File: src/rtl/serial_rx_deframer.sv
// Serial link receiver: detects a start bit on S_Data, shifts in one
// DATA_WIDTH-bit payload LSB first, and offers it through a valid/ready
// output register. A frame that completes while the output register is
// still occupied and not being consumed is dropped and flagged.
module serial_rx_deframer #(
   parameter int unsigned DATA_WIDTH = 55,
   parameter int unsigned CNT_WIDTH  = 6
) (
   input  logic                  clk,
   input  logic                  rst,
   input  logic                  S_Data,
   output logic [DATA_WIDTH-1:0] RX_Data,
   output logic                  RX_Data_Valid,
   input  logic                  RX_Data_Ready,
   output logic                  RX_Busy,
   output logic                  RX_Overrun
);

   localparam logic [CNT_WIDTH-1:0] LAST_BIT = CNT_WIDTH'(DATA_WIDTH - 1);

   typedef enum logic {
      ST_IDLE,
      ST_DATA
   } state_t;

   state_t                  state_q, state_d;
   logic [CNT_WIDTH-1:0]    cnt_q, cnt_d;
   logic [DATA_WIDTH-1:0]   shift_q, shift_d;
   logic [DATA_WIDTH-1:0]   data_q, data_d;
   logic                    valid_q, valid_d;
   logic                    busy_q, busy_d;
   logic                    overrun_q, overrun_d;
   logic                    complete;
   logic [DATA_WIDTH-1:0]   frame;

   // Next-state, shift path and output-register handshake
   always_comb begin
      state_d   = state_q;
      cnt_d     = cnt_q;
      shift_d   = shift_q;
      data_d    = data_q;
      valid_d   = valid_q;
      busy_d    = busy_q;
      overrun_d = 1'b0;
      complete  = 1'b0;
      // Right-shift in at the MSB: after DATA_WIDTH shifts the first
      // received bit sits in bit 0. On the last bit this is the full payload.
      frame     = {S_Data, shift_q[DATA_WIDTH-1:1]};

      case (state_q)
         ST_IDLE: begin
            if (S_Data) begin
               state_d = ST_DATA;
               cnt_d   = '0;
               busy_d  = 1'b1;
            end
         end
         ST_DATA: begin
            shift_d = frame;
            if (cnt_q == LAST_BIT) begin
               complete = 1'b1;
               state_d  = ST_IDLE;
               cnt_d    = '0;
               busy_d   = 1'b0;
            end else begin
               cnt_d = cnt_q + 1'b1;
            end
         end
         default: state_d = ST_IDLE;
      endcase

      // A completing frame may replace a payload that is consumed on the
      // same edge; otherwise it is discarded so RX_Data stays stable.
      if (complete) begin
         if (!valid_q || RX_Data_Ready) begin
            data_d  = frame;
            valid_d = 1'b1;
         end else begin
            overrun_d = 1'b1;
         end
      end else if (valid_q && RX_Data_Ready) begin
         valid_d = 1'b0;
      end
   end

   // State and datapath registers with synchronous reset
   always_ff @(posedge clk) begin
      if (rst) begin
         state_q   <= ST_IDLE;
         cnt_q     <= '0;
         shift_q   <= '0;
         data_q    <= '0;
         valid_q   <= 1'b0;
         busy_q    <= 1'b0;
         overrun_q <= 1'b0;
      end else begin
         state_q   <= state_d;
         cnt_q     <= cnt_d;
         shift_q   <= shift_d;
         data_q    <= data_d;
         valid_q   <= valid_d;
         busy_q    <= busy_d;
         overrun_q <= overrun_d;
      end
   end

   assign RX_Data       = data_q;
   assign RX_Data_Valid = valid_q;
   assign RX_Busy       = busy_q;
   assign RX_Overrun    = overrun_q;

endmodule

File: config.mk
export PLATFORM = ihp-sg13g2
export DESIGN_NAME = serial_rx_deframer
export DESIGN_NICKNAME = d
export VERILOG_FILES = /design/src/rtl/serial_rx_deframer.sv
export SDC_FILE = /design/constraint.sdc
export NUM_CORES = 1
export LEC_CHECK = 0
export BUFFER_PORTS_ARGS = -buffer_cell sg13g2_buf_2
export CELL_PAD_IN_SITES_DETAIL_PLACEMENT = 0
export CELL_PAD_IN_SITES_GLOBAL_PLACEMENT = 1
export CORE_MARGIN = 22
export CORE_UTILIZATION = 51
export CTS_CLUSTER_DIAMETER = 40
export DETAILED_ROUTE_END_ITERATION = 6
export GPL_ROUTABILITY_DRIVEN = 0
export PLACE_DENSITY_LB_ADDON = 0.1
export SYNTH_ARGS = -nofsm -noshare
export SYNTH_HDL_FRONTEND = slang
export SYNTH_SLANG_ARGS = --single-unit
export TNS_END_PERCENT = 5
File: constraint.sdc
create_clock -name clk -period 2.15 [get_ports clk]
set_clock_uncertainty 0.05 [all_clocks]
set_input_delay 0 -clock clk [delete_from_list [all_inputs] [get_ports clk]]
set_output_delay 0 -clock clk [all_outputs]
set_load 0.02 [all_outputs]
==> results.cfg, run 1 <==
[synthesis]
syn_inst = 538
syn_area_per_cell_um2 = 19.1
yosys-top-cells-area = dfrbpq_1, nand2_2, nand2_1
synth_commonest_cells = nand2_1, dfrbpq_1, nand2_2, a21oi_1, a21oi_2
synth_top_cell_by_area = dfrbpq_1
synth_ff_type = dfrbpq_1
yosysSeqAreaShare_pct = 56.9
synth_top_area_share_pct = 56.9
yosysWarnings = 1
syn-cell-area_mm2 = 0.0102
yosysMostFrequentCell = nand2_1
synth.distinct_cells = 30
ys_seq_elements = 119

[detailed_routing]
wl_metal4_um = 151
ant_nets = 0
dr.pass1.iters = 4
vias_per_cell = 4.99
wl_per_cell_um = 20.3
vias = 3955
detailedRoute.firstIterationViolations = 127
wl_metal3_mm = 7.00
routed_wl_mm = 16.1
drc_errors = 0
wl_metal2_mm = 8.98

[sta]
grt_setup_unrepaired = no
tns_ns = 0
max_freq_mhz = 680
finalHoldViolCount = 0
hold_ws_ns = 0.134
period_share_pct = 68.4
drv_fanout = 1
fin_crit_ns = 1.47
maxSlewHeadroom_pct = 85.7
setup_viol = 0
tightest_slew_ns = 0.359
slew_viol_final = 0

[floorplanning]
die-area_mm2 = 0.0345
rows = 37
core_area_mm2 = 0.0198
die_w_um = 186
ios = 62
taps = 0
start_util_pct = 51.8
dieHeight_um = 186

[layout]
syn2layout_area_growth_pct = 26.4
nets = 790
n_fill_cell = 980
drive_gt1_share_pct = 34.2
antenna_cells = 0

[clocking]
root_buffer = buf_8
cts_buffers = 49
clock_path_buffers = 3
clock-sinks = 119
cts_setup_buffers = 0
clk_latency_ns = 0.36
htreeDepth = 5
clk_pin_slew_worst_paths_ns = 0.02
cts_tree = built

[worst_hold_path]
holdPathStages = 3
hold_class = in2reg

[run_status]
violations = max-fanout violations
outcome = finished with violations

[placement]
place.port_buffers = 61
dpl.hpwl_mm = 11.8

[worst_setup_path]
timing.critical_path.buf_inv = 2
crit_family = simple AND/OR/NAND/NOR gates
arrival_ns = 1.65
worstPathRequired_ns = 2.33
r2r_cells = 6
critical-path-max-stage-delay_ns = 0.36
cp-end-kind = flip-flop
critical_path.slowest_cell = nor4_2
path_cells = nand2_1, nor4_2, buf_2, buf_1, nand2_2, a21oi_2
path_class = reg2reg
cp.depth = 6
start_kind = flip-flop
path_max_fanout = 8

[power]
ir_drop_uv = 17200
leakage_nw = 508
powerDensity_mw_per_mm2 = 479

[global_route]
grt_start_max_net_pins = 17
antenna_found_initial = 0
overflow = 0
grt_use_total_pct = 6.61
grt_pass1_wl_mm = 26.3
grt_pass1_vias = 4260

[flow_run]
max-cap-violations = 0
==> timing repair <==
item                                    CTS  global route
hold endpoints to repair                 38             0
gates resized for setup                   0             0
hold buffers                              3             0
endpoints found under the setup margin    0             0
==> worst register-to-register path, stage delays in order (launching register included) <==
cell and delay [ns]:
dfrbpq_1 0.23, nand2_1 0.14, nor4_2 0.36, buf_2 0.24
buf_1 0.19, nand2_2 0.08, a21oi_2 0.06
==> sequential cells by signal (all words and copies together) (netlist names) <==
register / cells
RX_Overrun: 1
RX_Data_Valid: 1
RX_Busy: 1
RX_Data: 55
shift_q: 54
state_q: 1
cnt_q: 6
==> final cells by class <==
class | instances | area [µm²] | area share [%]
multi-input combinational | 374 | 3670 | 28.4
clock inverter | 9 | 49.0 | 0.378
clock buffer | 49 | 1500 | 11.6
tie | 119 | 864 | 6.67
sequential | 119 | 5830 | 45.0
inverter | 5 | 29.0 | 0.224
timing repair buffer | 118 | 1010 | 7.77
==> cells in the final DEF, fill, tap and decap left out <==
cell and instances:
buf_8 33, nand3b_1 1, xnor2_1 2, nor2_1 6, and2_1 2, buf_1 47, nor4_2 1, nand3_1 3
nand2b_2 1, nor4_1 1, nand2b_1 1, a21oi_1 68, nand2_1 121, inv_2 1, buf_2 68, nor3_1 4
o21ai_1 3, nand4_1 2, nor2b_1 2, buf_16 16, tiehi 119, nor3_2 1, a21oi_2 50, inv_1 13
or2_1 2, nand2_2 100, a22oi_1 1, dfrbpq_1 119, or4_1 2, dlygate4sd3_1 3
==> power breakdown <==
group	total (mW)	switching, mW	internal [mW]
combinational	0.112	0.0875	0.0245
sequential	3.02	0.00776	3.01
clock	3.07	0.857	2.21
total	6.20	0.952	5.25
==> path summary, 6_finish.rpt <==
check,start,endpoint,slack [ns]
worst max-delay path,cnt_q[2],RX_Data[43],0.68
worst min-delay path,rst,RX_Data[24],0.13
worst max register to register,cnt_q[2],RX_Data[43],0.68
worst min register to register,RX_Data[1],RX_Data[1],0.25
==> cells by family (layout without fill, tap and decap cells) <==
| logic type | after synthesis | after routing | share of synthesized area (%) |
|---|---|---|---|
| DFF | 119 | 119 | 56.9 |
| other | 1 | 119 | 0.0708 |
| buffers and inverters | 44 | 181 | 7.20 |
| AOI/OAI and AO/OA | 122 | 122 | 13.5 |
| and+or+nand+nor | 250 | 250 | 22.1 |
| xor gates and xnor gates | 2 | 2 | 0.283 |
==> per-stage QoR <==
| stage | instance area, µm² | std cells | total power, mW | utilization (%) | setup WS, ns |
|---|---|---|---|---|---|
| after global placement | 11400 | 732 | 3.15 | 57.3 | 0.746 |
| after floorplan | 11100 | 656 | 3.12 | - | 1.12 |
| after detailed placement | 11400 | 732 | 3.15 | 57.3 | 0.650 |
| after CTS | 13000 | 793 | 6.23 | 65.4 | 0.643 |
| after global routing | 13000 | 793 | 6.36 | 65.4 | 0.494 |
| final | 13000 | 793 | 6.20 | 65.4 | 0.680 |
==> routing by layer <==
| metal | vias to the layer above | GRT usage, % | share of wire (%) |
|---|---|---|---|
| Metal1 | 2241 | - | - |
| Metal2 | 1691 | 16.9 | 56 |
| Metal3 | 23 | 10.3 | 43 |
| Metal4 | 0 | 0.0133 | 0.94 |
| Metal5 | - | 0 | 0 |
Power figures use the tool's default switching activity.
==> run 2, diff against run 1 <==
--- a/config.mk
+++ b/config.mk
@@ -5,11 +5,12 @@
 export SDC_FILE = /design/constraint.sdc
 export NUM_CORES = 1
 export LEC_CHECK = 0
+export ABC_AREA = 1
 export BUFFER_PORTS_ARGS = -buffer_cell sg13g2_buf_2
 export CELL_PAD_IN_SITES_DETAIL_PLACEMENT = 0
 export CELL_PAD_IN_SITES_GLOBAL_PLACEMENT = 1
 export CORE_MARGIN = 22
-export CORE_UTILIZATION = 51
+export CORE_UTILIZATION = 43
 export CTS_CLUSTER_DIAMETER = 40
 export DETAILED_ROUTE_END_ITERATION = 6
 export GPL_ROUTABILITY_DRIVEN = 0
==> constraint.sdc (replaced) <==
create_clock -name clk -period 1.2 [get_ports clk]
set_clock_uncertainty 0.05 [all_clocks]
set_input_delay 0 -clock clk [delete_from_list [all_inputs] [get_ports clk]]
set_output_delay 0 -clock clk [all_outputs]
set_load 0.02 [all_outputs]
==> run 2 against run 1 <==
Net effect:
- the run still ends with max-fanout violations unresolved
- final area rose by 4.5%
- largest power group is now registers
- sequential share of layout area fell by 1.9 points
- global-route usage fell by 0.82 points
- sequential cell count did not move
- count of clock-buffer cells in the layout did not move
==> results.cfg, run 2 <==
[layout]
mostFrequentLayoutCells = tiehi, dfrbpq_1, nor2_2
largest_reg_flops = 55
nets = 829
syn2layout_area_growth_pct = 28.9
drive_gt1_share_pct = 39.9
fin_cells = 832
final_common_cell = tiehi
antenna_cells = 0

[synthesis]
syn_area_per_cell_um2 = 18.6
synth_commonest_cells = dfrbpq_1, nor2_2, a21oi_1, o21ai_1, nand2_2
syn-cell-area_mm2 = 0.0105
synth_top_area_share_pct = 55.5
yosysWarnings = 1
yosysSeqAreaShare_pct = 55.5
synth_top_cell_by_area = dfrbpq_1
ys_seq_elements = 119
syn_inst = 565
yosys-top-cells-area = dfrbpq_1, nor2_2, nand2b_2
synth_ff_type = dfrbpq_1
yosysMostFrequentCell = dfrbpq_1
synth.distinct_cells = 26

[floorplanning]
rows = 41
taps = 0
dieHeight_um = 200
start_util_pct = 43.5
ios = 62
die-area_mm2 = 0.0401
die_w_um = 200
core_area_mm2 = 0.0242

[detailed_routing]
drc_errors = 0
ant_nets = 0
dr.pass1.iters = 4
routed_wl_mm = 16.4
vias = 4022
detailedRoute.firstIterationViolations = 82
vias_per_cell = 4.83
wl_per_cell_um = 19.7

[clocking]
htreeDepth = 5
clk_pin_slew_worst_paths_ns = 0.02
root_buffer = buf_8
clk_latency_ns = 0.37
cts_buffers = 49
clock_path_buffers = 3
clock-sinks = 119
cts_tree = built

[worst_setup_path]
path_max_fanout = 7
timing.critical_path.buf_inv = 4
worstPathRequired_ns = 1.40
path_class = reg2reg
critical-path-max-stage-delay_ns = 0.20
arrival_ns = 1.37
path_cells = inv_4, nand2_2, nor3_2, nand3_1, buf_4, buf_8, buf_2, nand2b_2, nand2_2, nor2_2
critical_path.slowest_cell = dfrbpq_2
cp_common_cell = nand2_2
crit_family = simple AND/OR/NAND/NOR gates
cp-end-kind = flip-flop
start_kind = flip-flop

[sta]
layout_setup_ws_ns = 0.0255
slew_viol_final = 0
tightest_slew_ns = 0.275
drv_fanout = 1
finalHoldViolCount = 0
maxSlewHeadroom_pct = 89.1
max_freq_mhz = 851
setup_viol = 0
fin_crit_ns = 1.17
period_share_pct = 97.9
grt_setup_unrepaired = yes
tns_ns = 0

[power]
p_sw_mw = 1.84
switching_share_pct = 16.0
ir_drop_uv = 10600
powerDensity_mw_per_mm2 = 848
p_seq_share_pct = 49.2
leakage_nw = 760
pwr-share-clk_pct = 47.8
power_frac_comb_pct = 2.9
internal_power_mw = 9.64

[global_route]
grt_use_total_pct = 5.79
grt_pass1_vias = 4392
grt_start_max_net_pins = 17
grt_pass1_wl_mm = 26.8
antenna_found_initial = 0
overflow = 0

[placement]
dpl.hpwl_mm = 12.1
dp.cells = 768
place.port_buffers = 61
dp_slack_ns = -0.00336

[run_status]
violations = max-fanout violations
outcome = finished with violations

[flow_run]
max-cap-violations = 0

[worst_hold_path]
hold_class = in2reg
-- run 2: cell types whose count changed after synthesis, sizes merged, moves of 3 or more --
cell	previous run	this run
nor3	5	2
nand2b	2	58
nor2	6	116
nand2	221	69
inv	5	35
a21oi	118	60
o21ai	3	56
-- run 2: worst register-to-register path, delay by kind of cell (launching register included) --
kind | cells | stage delay (ns)
AND/OR/NAND/NOR | 6 | 0.44
buffers and inverters | 4 | 0.38
flip-flops | 1 | 0.20
-- run 2: power by group through the flow --
stage	registers (mW)	clock network, mW	logic (mW)
6_report	5.65	5.49	0.337
5_1_grt	5.66	5.80	0.390
4_1_cts	5.65	5.57	0.333
3_5_place_dp	5.69	0	0.324
3_3_place_gp	5.69	0	0.317
2_1_floorplan	5.67	0	0.239
-- run 2: path summary, 6_finish.rpt --
kind | endpoint | slack (ns) | from | cells past startpoint
setup / recovery | RX_Data[43] | 0.03 | cnt_q[0] | 10
hold / removal | RX_Data_Valid | 0.14 | rst | 3
setup reg to reg | RX_Data[43] | 0.03 | cnt_q[0] | 10
hold reg to reg | RX_Data[8] | 0.25 | shift_q[9] | 2
-- run 2: repair_timing --
item | in CTS | in global routing
cloned | 0 | 0
setup buffers | 0 | 3
pin swaps | 0 | 2
hold endpoints to repair | 12 | 0
hold buffers | 3 | 0
setup endpoints to repair | 7 | 50
gates resized for setup | 3 | 18
-- run 2: final cells by class --
| cell class | instances | area, µm² |
|---|---|---|
| Fill cell | 1346 | 10600 |
| Sequential cell | 119 | 5840 |
| Multi-Input combinational cell | 371 | 3810 |
| Clock buffer | 49 | 1500 |
| Timing Repair Buffer | 130 | 1280 |
| Tie cell | 119 | 864 |
| Inverter | 35 | 200 |
| Clock inverter | 9 | 49.0 |
-- run 2: cell families after synthesis --
| logic type | synth area share (%) |
|---|---|
| AOI/OAI and AO/OA | 10.4 |
| buffers and inverters | 8.22 |
| and+or+nand+nor | 25.6 |
| DFF | 55.5 |
| other | 0.0691 |
| xor gates and xnor gates | 0.276 |
-- run 2: layer usage --
| metal | track usage [%] | vias to the layer above | routed length (µm) |
|---|---|---|---|
| Metal1 | - | 2300 | - |
| Metal4 | 0 | 0 | 88 |
| Metal5 | 0 | - | 0 |
| Metal3 | 9.38 | 31 | 7230 |
| Metal2 | 14.3 | 1691 | 9110 |
-- run 2: stage by stage --
| step | util, % | instance area [µm²] | hold WS [ns] | total power, mW |
|---|---|---|---|---|
| finish | 56.0 | 13500 | 0.144 | 11.5 |
| global route | 56.0 | 13500 | 0.143 | 11.9 |
| CTS | 55.6 | 13500 | 0.139 | 11.6 |
| detailed placement | 49.0 | 11800 | 0.159 | 6.02 |
| global placement | 49.0 | 11800 | 0.156 | 6.01 |
| floorplan | - | 11400 | 0.0685 | 5.91 |
==> run 3, diff against run 2 <==
--- a/config.mk
+++ b/config.mk
@@ -14,7 +14,9 @@
 export CTS_CLUSTER_DIAMETER = 40
 export DETAILED_ROUTE_END_ITERATION = 6
 export GPL_ROUTABILITY_DRIVEN = 0
+export MAX_ROUTING_LAYER = Metal4
 export PLACE_DENSITY_LB_ADDON = 0.1
+export REMOVE_ABC_BUFFERS = 1
 export SYNTH_ARGS = -nofsm -noshare
 export SYNTH_HDL_FRONTEND = slang
 export SYNTH_SLANG_ARGS = --single-unit
==> run 3 against run 2 <==
Net effect:
- the run still ends with max-fanout violations unresolved
- hold slack worse by 0.0083 ns
- clock power about the same
- sequential share of layout area up 0.13 points
- final area down 0.27%
- first-iteration DRC count up 39%
- critical endpoint is now RX_Data[39]
- largest cell class unchanged
==> results.cfg, run 3 (synthesis gave the netlist of run 2 again) <==
[worst_setup_path]
path_max_fanout = 8
critical_path.slowest_cell = dfrbpq_2
critical-path-max-stage-delay_ns = 0.20
r2r_start = cnt_q[0]
cp-startpoint = cnt_q[0]
path_class = reg2reg
cp-end-kind = flip-flop
worstPathRequired_ns = 1.40
start_kind = flip-flop
arrival_ns = 1.35
crit_family = simple AND/OR/NAND/NOR gates
path_cells = inv_4, nand2_2, nor3_2, nand3_1, buf_8, buf_4, buf_4, nand2b_2, nand2_2, nor2_2
timing.critical_path.buf_inv = 4

[detailed_routing]
vias_per_cell = 4.77
wl_metal3_mm = 7.28
wl_per_cell_um = 19.6
vias = 3951
wl_metal4_um = 72
detailedRoute.firstIterationViolations = 114
drc_errors = 0
dr.pass1.iters = 4
ant_nets = 0
wl_metal2_mm = 8.90
routed_wl_mm = 16.3

[power]
ir_drop_uv = 11500
powerDensity_mw_per_mm2 = 849
leakage_nw = 763

[global_route]
grt_pass1_vias = 4363
metal4_usage_pct = 0
grt_use_total_pct = 7.89
antenna_found_initial = 0
grt_pass1_wl_mm = 26.3
grt.busiest_layer = Metal2
grt_start_max_net_pins = 17
grt_use_metal3_pct = 9.44
grt_use_metal2_pct = 13.8
overflow = 0

[clocking]
root_buffer = buf_8
clk_pin_slew_worst_paths_ns = 0.02
clk_latency_ns = 0.37
clock_path_buffers = 3
clock-sinks = 119
cts_buffers = 49
htreeDepth = 5
cts_tree = built

[floorplanning]
ios = 62
start_util_pct = 43.5
taps = 0
rows = 41
die-area_mm2 = 0.0401
die_w_um = 200
core_area_mm2 = 0.0242
dieHeight_um = 200

[sta]
setup_viol = 0
fin_crit_ns = 1.15
tightest_slew_ns = 0.221
period_share_pct = 96.2
slew_viol_final = 0
maxSlewHeadroom_pct = 91.2
finalHoldViolCount = 0
drv_fanout = 1
grt_setup_unrepaired = yes
max_freq_mhz = 866
hold_ws_ns = 0.136
tns_ns = 0

[layout]
drive_gt1_share_pct = 40.0
largest_reg_flops = 55
syn2layout_area_growth_pct = 28.6
nets = 826
multiInputGateArea_mm2 = 0.00381
final_common_cell = tiehi
mostFrequentLayoutCells = tiehi, dfrbpq_1, nor2_2
n_fill_cell = 1351
layout.area.seq_mm2 = 0.00584
antenna_cells = 0

[run_status]
outcome = finished with violations
violations = max-fanout violations

[placement]
place.port_buffers = 61
dpl.hpwl_mm = 11.9

[worst_hold_path]
hold_class = in2reg
min_from = rst

[flow_run]
max-cap-violations = 0
==> run 3: per-stage QoR <==
| step | cells | utilization (%) | cell area (µm²) | power [mW] | setup slack [ns] |
|---|---|---|---|---|---|
| finish | 829 | 55.9 | 13500 | 11.5 | 0.0456 |
| global route | 829 | 55.9 | 13500 | 11.8 | -0.0190 |
| CTS | 828 | 55.6 | 13400 | 11.5 | 0.0169 |
| detailed placement | 767 | 48.9 | 11800 | 6.00 | 0.0301 |
| global placement | 767 | 48.9 | 11800 | 5.99 | 0.0595 |
| floorplan | 644 | - | 10700 | 5.88 | -3.76 |
==> run 3: power by group <==
group,internal (mW),switching [mW]
Sequential,5.57,0.0764
Clock,3.96,1.53
Combinational,0.0942,0.226
Total,9.63,1.83
==> run 3: worst reg2reg max path, delay by kind of cell, from the launching register on <==
kind / cells / stage delay (ns)
and+or+nand+nor: 6 / 0.44
DFF: 1 / 0.20
buffers and inverters: 4 / 0.36
==> run 3: cell type report <==
type                       count  share of cell area (%)
sequential                   119                    43.2
multi-input combinational    371                    28.2
clock buffer                  49                    11.1
timing repair buffer         127                    9.20
tie                          119                    6.39
inverter                      35                    1.48
clock inverter                 9                   0.363
==> run 3: final timing paths <==
check        slack [ns]  cells past startpoint          end
max                0.05                     10  RX_Data[39]
min                0.14                      3      state_q
max reg2reg        0.05                     10  RX_Data[39]
min reg2reg        0.25                      2   RX_Data[2]
==> run 3: timing repair <==
action,CTS,global route
setup buffers,0,1
setup endpoints to repair,0,35
gates resized for setup,0,14
endpoints found under the hold margin,16,0
hold buffers,3,0
==> run 3: routing by layer <==
| layer | vias up | part of all wire [%] |
|---|---|---|
| Metal5 | - | 0 |
| Metal4 | 0 | 0.44 |
| Metal3 | 18 | 45 |
| Metal2 | 1641 | 55 |
| Metal1 | 2292 | - |
